## config.mk

```make
export PLATFORM = ihp-sg13g2
export DESIGN_NAME = alu_issue_ctrl
export DESIGN_NICKNAME = d
export VERILOG_FILES = /design/src/rtl/alu_issue_ctrl.sv
export SDC_FILE = /design/constraint.sdc
export NUM_CORES = 1
export LEC_CHECK = 0
export BUFFER_PORTS_ARGS = -buffer_cell sg13g2_buf_4
export CORE_MARGIN = 20
export CORE_UTILIZATION = 52
export DETAILED_ROUTE_END_ITERATION = 7
export PLACE_DENSITY = 0.78
export SETUP_SLACK_MARGIN = 0.02
export SYNTH_ARGS = -nofsm -noshare
export SYNTH_HDL_FRONTEND = slang
export SYNTH_SLANG_ARGS = --single-unit
export TNS_END_PERCENT = 5
```

## constraint.sdc

```tcl
create_clock -name clk -period 4.63 [get_ports clk]
set_input_delay 1.1575 -clock clk [delete_from_list [all_inputs] [get_ports clk]]
set_output_delay 1.1575 -clock clk [all_outputs]
set_load 0.01 [all_outputs]
```

## src/rtl/alu_issue_ctrl.sv

```systemverilog
// ---------------------------------------------------------------------------
// alu_issue_ctrl
//   Initiator side of the ALU op interface in the 19-bit CPU. Accepts one
//   instruction word every four cycles, reads operands from an internal 8x19
//   register file, drives registered operands/op-select to a combinational
//   ALU and writes the result (or an LDI immediate) back to the register file.
//
//   Sequence per instruction: IDLE -> DECODE -> EXEC -> WB -> IDLE.
//   Illegal opcodes go through the same four states. They pulse 'illegal'
//   during EXEC, leave the ALU-side registers untouched and perform no write.
//
// Ports
//   clk, rst_n        clock (rising edge) and asynchronous active-low reset
//   instr_valid/instr instruction handshake input (19-bit word)
//   instr_ready       high only in IDLE
//   alu_a/alu_b       registered operands to the ALU
//   alu_ctrl          registered ALU op select (opcode passed through)
//   alu_result        combinational ALU result
//   alu_negative      combinational ALU result sign
//   wb_valid          high for the cycle whose closing edge writes the regfile
//   wb_rd/wb_data     destination and data of the latest write (held)
//   neg_flag          sign of the last ALU write-back (sticky)
//   div0              write-back of a divide whose divisor was zero
//   illegal           one-cycle pulse for an illegal opcode
//   dbg_addr/dbg_data combinational register file read port
// ---------------------------------------------------------------------------
module alu_issue_ctrl #(
    parameter int DATA_W = 19,
    parameter int NREG   = 8,
    parameter int OP_W   = 5
) (
    input  logic                    clk,
    input  logic                    rst_n,
    input  logic                    instr_valid,
    input  logic [DATA_W-1:0]       instr,
    output logic                    instr_ready,
    output logic [DATA_W-1:0]       alu_a,
    output logic [DATA_W-1:0]       alu_b,
    output logic [OP_W-1:0]         alu_ctrl,
    input  logic [DATA_W-1:0]       alu_result,
    input  logic                    alu_negative,
    output logic                    wb_valid,
    output logic [$clog2(NREG)-1:0] wb_rd,
    output logic [DATA_W-1:0]       wb_data,
    output logic                    neg_flag,
    output logic                    div0,
    output logic                    illegal,
    input  logic [$clog2(NREG)-1:0] dbg_addr,
    output logic [DATA_W-1:0]       dbg_data
);

    localparam int RW = $clog2(NREG);

    localparam logic [OP_W-1:0] OP_DIV     = 5'd3;
    localparam logic [OP_W-1:0] OP_ALU_MAX = 5'd12;
    localparam logic [OP_W-1:0] OP_LDI     = 5'd13;

    typedef enum logic [1:0] {IDLE, DECODE, EXEC, WB} state_t;

    state_t            state, state_nxt;
    logic [DATA_W-1:0] ir;
    logic              nres;
    logic [DATA_W-1:0] regs [NREG];

    // Fields of the latched instruction word.
    logic [OP_W-1:0]   opcode;
    logic [RW-1:0]     rd, rs1, rs2;
    logic [DATA_W-1:0] imm;
    logic              is_ldi, is_bad;

    assign opcode = ir[18:14];
    assign rd     = ir[13:11];
    assign rs1    = ir[10:8];
    assign rs2    = ir[7:5];
    assign imm    = {{(DATA_W-11){1'b0}}, ir[10:0]};
    assign is_ldi = (opcode == OP_LDI);
    assign is_bad = (opcode > OP_LDI);

    // ---------------- state register ----------------
    // NOTE: sequential state uses non-blocking assignments so every register
    // samples pre-edge values regardless of block ordering.
    always_ff @(posedge clk or negedge rst_n) begin
        if (!rst_n) state <= IDLE;
        else        state <= state_nxt;
    end

    // ---------------- next-state logic ----------------
    // NOTE: state_nxt gets a default first so no path leaves it unassigned,
    // which would otherwise infer a latch.
    always_comb begin
        state_nxt = state;
        unique case (state)
            IDLE:   if (instr_valid) state_nxt = DECODE;
            DECODE: state_nxt = EXEC;
            EXEC:   state_nxt = WB;
            WB:     state_nxt = IDLE;
            default: state_nxt = IDLE;
        endcase
    end

    // ---------------- outputs ----------------
    always_comb begin
        instr_ready = (state == IDLE);
        wb_valid    = (state == WB) && !is_bad;
        div0        = (state == WB) && !is_bad && (opcode == OP_DIV) && (alu_b == '0);
        illegal     = (state == EXEC) && is_bad;
    end

    // ---------------- datapath registers ----------------
    always_ff @(posedge clk or negedge rst_n) begin
        if (!rst_n) begin
            ir       <= '0;
            alu_a    <= '0;
            alu_b    <= '0;
            alu_ctrl <= '0;
            nres     <= 1'b0;
            wb_rd    <= '0;
            wb_data  <= '0;
            neg_flag <= 1'b0;
        end else begin
            unique case (state)
                IDLE: if (instr_valid) ir <= instr;
                DECODE: if (!is_bad) begin
                    alu_a    <= regs[rs1];
                    alu_b    <= regs[rs2];
                    alu_ctrl <= opcode;
                end
                // End of EXEC: the ALU has had a full cycle to settle.
                EXEC: if (!is_bad) begin
                    wb_rd   <= rd;
                    wb_data <= is_ldi ? imm : alu_result;
                    nres    <= alu_negative;
                end
                WB: if (!is_bad && !is_ldi) neg_flag <= nres;
                default: ;
            endcase
        end
    end

    // ---------------- register file ----------------
    // NOTE: the register file is reset explicitly; an abort mid-instruction
    // must leave every entry at zero, so it cannot map to an unreset RAM.
    always_ff @(posedge clk or negedge rst_n) begin
        if (!rst_n) begin
            for (int i = 0; i < NREG; i++) regs[i] <= '0;
        end else if (state == WB && !is_bad) begin
            regs[rd] <= wb_data;
        end
    end

    assign dbg_data = regs[dbg_addr];

    // OP_ALU_MAX documents the top of the pass-through ALU range; any opcode
    // up to it is forwarded unchanged to alu_ctrl.
    logic unused_ok;
    assign unused_ok = &{1'b0, (opcode <= OP_ALU_MAX), ir[4:0]};

endmodule

```

==> summary.md, run 1 <==
| Metric | Value |
|---|---|
| Synth unique cells | 24 |
| Fin area | 0.0267 sq mm |
| Via Count | 7938 |
| Hold Crit Class | flop to flop |
| Post-CTS Resized | 0 |
| CTS tree | done |
| Status | completed |
| Layout cell share with drive strength beyond 1 | 18.3% |
| Rows | 55 |
| Reg-to-Reg End | regs[34] |
| Final Util | 60.8% |
| Drt wl/cell | 40.9 microns |
| Mapped cell area | 0.0233 sq mm |
| Placed insts | 1071 |
| Crit path launch | dbg_addr[2] |
| Post-synthesis register bit count | 240 |
| Ranking of synthesized cells by area | dfrbpq_1 50%, mux4_1 19%, mux2_1 16% |
| 1st-pass router iterations | 4 |
| Worst Hold End | alu_ctrl[4] |
| Syn Area/Cell | 26.2 sq um |
| Relative slew slack | 61.5% |
| P_int | 7.24 mW |
| Vias in the first global route | 8604 |
| DRC | 0 |
| Syn Nets | 937 |
| Post-DRT Antenna Nets | 0 |
| Area Overhead vs Synth | 14.6% |
| Crit-path max FO | 8 |
| YS warnings | 1 |
| Fin. max-slew vios | 0 |
| Clk pwr share | 18.0% |
| Post-route minimum period | 3.51 ns |
| Die Y | 252 microns |
| RSZ-0062 raised after global routing | no |
| Leak pwr | 1290 nW |
| DRT iter0 DRCs | 317 |
| Initial antenna violation count | 0 |
| Placeable Area | 0.0440 sq mm |
| Largest net degree at the start of global routing | 9 |
| Post-detail-place hpwl | 34.4 mm |
| DR WL Metal4 | 612 microns |
| Cells after Synth | 892 |
| Area occupied by multi-input gates | 0.0103 sq mm |
| Worst path required time | 3.47 ns |
| Worst VDD drop | 2.91 mV |
| Maximum clock rate | 0.285 GHz |
| Metal2 Use GR | 22.1% |
| ANT cells | 0 |
| Total track usage | 9.60% |
| CTS Hold Buffers Added | 0 |
| Critical path arrival | 2.35 ns |
| Post-Route Skew | 0.00649 ns |
| Switching Fraction | 25.1% |
| Worst Hold Depth | 1 |
| Non-filler instance count after layout | 1112 |
| Nets | 1157 |
| Num Clock Sinks | 240 |
| Top cell type's share of synthesized area | 50.4% |
| Num CTS Buffers | 39 |
| CTS Buffer Depth | 3 |
| Io pins | 134 |
| Post-Route WL | 45.5 mm |
| Root buffer cell | buf_8 |
| NetSw | 2.42 mW |
| Tot Pwr | 9.66 mW |
| Worst reg2reg setup slack | 2.17 ns |
| Pwr Density | 361 mW/mm^2 |
| Port bufs | 133 |
| Wl on Metal2 | 22.8 mm |
| Initial Util | 53.0% |
| Routability cong. | 0.531 |
| Flop pwr share | 48.4% |
| Total grt overflow | 0 |
| Register Area | 0.0118 sq mm |
| Metal4 usage | 0.145% |
| Final Hold Fails | 0 |
| Max-cap violations | 0 |
| GR Util Metal3 | 16.6% |
| Crit path kind | input port to output pin |
| Seq/Total Area, Yosys | 50.4% |
| Worst-Skew Late Latency | 0.30 ns |
| Num tapcells | 0 |
| Most used DFF post-synth | dfrbpq_1 |
| Die ar. | 0.0634 sq mm |
| Die W | 252 microns |
| Post-CTS Setup Repair Bufs | 0 |
| First-pass GRT wire length | 68.6 mm |
| Wire length on Metal3 | 22.1 mm |
| Routed vias/inst | 7.14 |
| Worst-path clk slew | 0.02 ns |
| Busiest layer in global routing | Metal2 |
| Sum of negative setup slack | 0 ns |
| FF-to-FF Start | ir[15] |
| R2r worst-path depth | 7 |
| Crit. End Element | output pin |
| Max-fanout violation count | 0 |
| Measured slew at the worst slew-check pin | 0.964 ns |
| Startpoint Class | input port |
| Layout fillers | 2052 |
| Setup violators final | 0 |
| Post-synth top area cell | dfrbpq_1 |
| Post-DP Area | 0.0251 sq mm |
| Gate power share | 33.5% |
| Period utilization | 75.7% |
| H-tree Lvls | 3 |
| Hold path startpoint | alu_ctrl[4] |
[Yosys cell counts (2+ instances only)]
cell        n
o21ai_1     8
nor4_2      6
nor3_2      3
nand2_1     6
mux4_1    114
dfrbpq_1  240
nand3_1     8
mux2_1    201
nand4_1     2
buf_8      10
nor4_1      4
a21oi_1    76
inv_1      12
mux2_2     19
nor2b_1    40
nand2b_1    2
buf_4       6
nor3_1      5
nor2_1     46
buf_2      32
buf_16      7
buf_1      43
[area by class of cell]
class | count | area share, %
clock buffer | 41 | 6.22
timing repair buffer | 277 | 11.1
multi-input combinational | 542 | 38.4
inverter | 12 | 0.244
sequential | 240 | 44.0
[stage by stage]
stage | setup WS, ns | hold WS [ns]
floorplan | 1.46 | 0.267
global placement | 1.15 | 0.270
CTS | 1.13 | 0.280
finish | 1.12 | 0.281
global route | 1.06 | 0.289
detailed placement | 1.13 | 0.271
[power groups by stage]
stage	sequential (mW)	combinational [mW]	clock, mW
floorplan	4.49	2.35	0
global placement	4.68	3.21	0
detailed placement	4.70	3.24	0
CTS	4.68	3.26	1.75
global route	4.78	3.48	1.82
finish	4.68	3.24	1.74
[cell families after synthesis]
kind of cell    after synthesis  synth area share, %
mux                         334                 35.9
flops                       240                 50.4
simple gates                124                 4.92
buf+inv                     110                 5.60
compound gates               84                 3.26
[flip-flops by register name, indices dropped and copies added, names as in the netlist]
name,flops
nres,1
regs,152
wb_data,19
neg_flag,1
alu_ctrl,5
alu_b,19
wb_rd,3
ir,19
alu_a,19
state,2
[per-layer routing]
metal	up-vias	part of all wire (%)
Metal5	-	0
Metal4	0	1.3
Metal3	101	49
Metal2	3734	50
Metal1	4103	-
[placed cells by master, fill, tap and decap left out, types with 12 or more instances in the layout]
cell type,count
buf_16,32
dfrbpq_1,240
buf_4,133
mux4_1,114
nor2b_1,40
buf_1,143
mux2_1,201
mux2_2,19
inv_1,12
a21oi_1,76
nor2_1,46
[how the worst max path moves through the flow]
stage | endpoint | cells after the start | slack [ns]
floorplan | dbg_data[0] | 5 | 1.46
global placement | dbg_data[16] | 6 | 1.15
detailed placement | dbg_data[16] | 6 | 1.13
CTS | dbg_data[16] | 6 | 1.13
global route | dbg_data[16] | 6 | 1.06
finish | dbg_data[11] | 6 | 1.12
[critical path, cell delays in order]
cell and delay [ns]:
buf_4 0.13, buf_1 0.16, buf_1 0.34, mux4_1 0.32, mux2_1 0.14, buf_4 0.09
Power figures use the tool's default switching activity.
==> inputs of run 2 (changes only) <==
--- a/config.mk
+++ b/config.mk
@@ -5,11 +5,12 @@
 export SDC_FILE = /design/constraint.sdc
 export NUM_CORES = 1
 export LEC_CHECK = 0
+export ABC_AREA = 1
 export BUFFER_PORTS_ARGS = -buffer_cell sg13g2_buf_4
 export CORE_MARGIN = 20
 export CORE_UTILIZATION = 52
 export DETAILED_ROUTE_END_ITERATION = 7
-export PLACE_DENSITY = 0.78
+export PLACE_DENSITY = 0.8
 export SETUP_SLACK_MARGIN = 0.02
 export SYNTH_ARGS = -nofsm -noshare
 export SYNTH_HDL_FRONTEND = slang
==> constraint.sdc (replaced) <==
create_clock -name clk -period 3.2 [get_ports clk]
set_input_delay 0.8 -clock clk [delete_from_list [all_inputs] [get_ports clk]]
set_output_delay 0.8 -clock clk [all_outputs]
set_load 0.01 [all_outputs]
==> summary.md, run 2 <==
| Metric | Value |
|---|---|
| Status | completed |
| Die ar. | 0.0748 sq mm |
| Post-detail-place hpwl | 51.7 mm |
| Area Overhead vs Synth | 10.7% |
| Via Count | 14700 |
| Ranking of synthesized cells by area | dfrbpq_1 41%, nand2_1 16%, nand3_1 12% |
| Max-fanout violation count | 0 |
| Measured slew at the worst slew-check pin | 0.676 ns |
| Io pins | 134 |
| YS warnings | 1 |
| ANT cells | 0 |
| 1st-pass router iterations | 5 |
| Die Y | 273 microns |
| Area occupied by multi-input gates | 0.0130 sq mm |
| Register Area | 0.0118 sq mm |
| Metal4 usage | 0.116% |
| Die W | 273 microns |
| Post-route minimum period | 2.83 ns |
| Top post-synthesis cells by count | 618 x nand2_1, 390 x nand3_1, 240 x dfrbpq_1, 176 x inv_1, 169 x nand2_2 |
| Post-synth top area cell | dfrbpq_1 |
| Post-Route Skew | 0.0155 ns |
| Worst-path clk slew | 0.02 ns |
| Fin. max-slew vios | 0 |
| CTS Buffer Depth | 3 |
| DRC | 0 |
| H-tree Lvls | 3 |
| Initial antenna violation count | 0 |
| Rows | 61 |
| Post-CTS Setup Repair Bufs | 0 |
| Seq/Total Area, Yosys | 41.5% |
| Post-DRT Antenna Nets | 0 |
| Worst VDD drop | 18.3 mV |
| Num CTS Buffers | 39 |
| Most frequent cells in the layout | 618 x nand2_1, 390 x nand3_1, 261 x buf_1, 240 x dfrbpq_1, 176 x inv_1 |
| Syn Area/Cell | 13.2 sq um |
| Layout fillers | 2941 |
| Largest register by flop count | regs |
| Mapped cell area | 0.0283 sq mm |
| Worst path required time | 2.40 ns |
| RSZ-0062 raised after global routing | no |
| Routed vias/inst | 6.14 |
| Vias in the first global route | 14700 |
| Layout cell share with drive strength beyond 1 | 15.2% |
| Setup violators final | 0 |
| Pwr Density | 444 mW/mm^2 |
| CTS tree | done |
| Sum of negative setup slack | 0 ns |
| Crit path kind | input port to output pin |
| Nets | 2444 |
| Hold Crit Class | flop to flop |
| Total grt overflow | 0 |
| Routability cong. | 0.547 |
| Critical path arrival | 2.03 ns |
| Root buffer cell | buf_8 |
| Crit-path max FO | 8 |
| Syn Nets | 2187 |
| GR Util Metal3 | 20.9% |
| Startpoint Class | input port |
| Num tapcells | 0 |
| Flip-flop count of the largest register after layout | 152 |
| Period utilization | 88.6% |
| Post-Route WL | 64.2 mm |
| Largest net degree at the start of global routing | 9 |
| DRT iter0 DRCs | 988 |
| Drt wl/cell | 26.7 microns |
| Crit. End Element | output pin |
| First-pass GRT wire length | 98.4 mm |
| Post-synthesis register bit count | 240 |
| Total track usage | 11.1% |
| Leak pwr | 1590 nW |
| Top cell type's share of synthesized area | 41.5% |
| Maximum clock rate | 0.353 GHz |
| Post-CTS Resized | 0 |
| Max-cap violations | 0 |
| CTS Hold Buffers Added | 0 |
| Worst-Skew Late Latency | 0.30 ns |
| Port bufs | 133 |
| Busiest layer in global routing | Metal2 |
| Metal2 Use GR | 23.6% |
| Placeable Area | 0.0538 sq mm |
| Initial Util | 52.7% |
| Num Clock Sinks | 240 |
| Fin Hold WS | 0.277 ns |
| Dominant cell by count in the synthesized netlist | nand2_1 |
| Synth unique cells | 24 |
| Most used DFF post-synth | dfrbpq_1 |
| Relative slew slack | 73.0% |
| Cells after Synth | 2142 |
| Final Hold Fails | 0 |
| Commonest non-fill, non-tap cell in the layout | nand2_1 |
[run 2: cell count changes in the layout (fill, tap and decap cells not counted), moves of 118 or more]
cell	change
buf_1	+118
nand2_1	+612
mux2_1	-193
nand3_1	+382
nand2_2	+169
inv_1	+164
[run 2: routing by layer]
metal   part of all wire (%)  wire length (microns)
Metal2                    44                  28200
Metal3                    52                  33300
Metal4                   3.9                   2480
Metal5                  0.18                    118
[run 2: power breakdown]
group          internal, mW  total (mW)  switching, mW
combinational          1.90        4.99           3.09
clock                  1.66        2.54          0.887
sequential             5.72        6.38          0.665
total                  9.28        13.9           4.64
[run 2: path summary, 6_finish.rpt]
kind | from | end | slack [ns] | cells after the start
min in group asynchronous | rst_n | regs[12] | 0.97 | 2
setup / recovery | dbg_addr[0] | dbg_data[15] | 0.37 | 11
hold / removal | alu_ctrl[4] | alu_ctrl[4] | 0.28 | 1
max in group asynchronous | rst_n | regs[39] | 1.55 | 5
setup reg to reg | ir[15] | regs[52] | 1.27 | 9
hold reg to reg | alu_ctrl[4] | alu_ctrl[4] | 0.28 | 1
[run 2: through the flow]
step	cells	power, mW	utilization (%)	cell area [sq um]	setup WS (ns)
floorplan	2142	9.66	-	28300	0.990
global placement	2358	11.1	55.2	29700	0.427
detailed placement	2358	11.3	55.2	29700	0.397
CTS	2399	13.8	58.3	31400	0.398
global route	2399	14.6	58.3	31400	0.243
finish	2399	13.9	58.3	31400	0.366
[run 2: area by class of cell]
class | count | share of cell area, %
sequential | 240 | 37.5
inverter | 184 | 3.25
clock buffer | 41 | 5.30
timing repair buffer | 401 | 12.4
multi-input combinational | 1533 | 41.6
[run 2: kinds of logic after synthesis]
group / Yosys count / synth area share, %
flip-flops: 240 / 41.5
AO/OA/AOI/OAI: 192 / 6.26
AND/OR/NAND/NOR: 1333 / 39.2
multiplexers: 8 / 0.512
buffers and inverters: 369 / 12.5
[run 2: worst max-delay path: stages]
cell,delay [ns]
buf_4,0.09
buf_1,0.14
buf_1,0.19
buf_1,0.20
buf_1,0.21
a21oi_1,0.07
o21ai_1,0.06
nand2_1,0.08
nor2_1,0.07
a21oi_1,0.04
buf_4,0.09
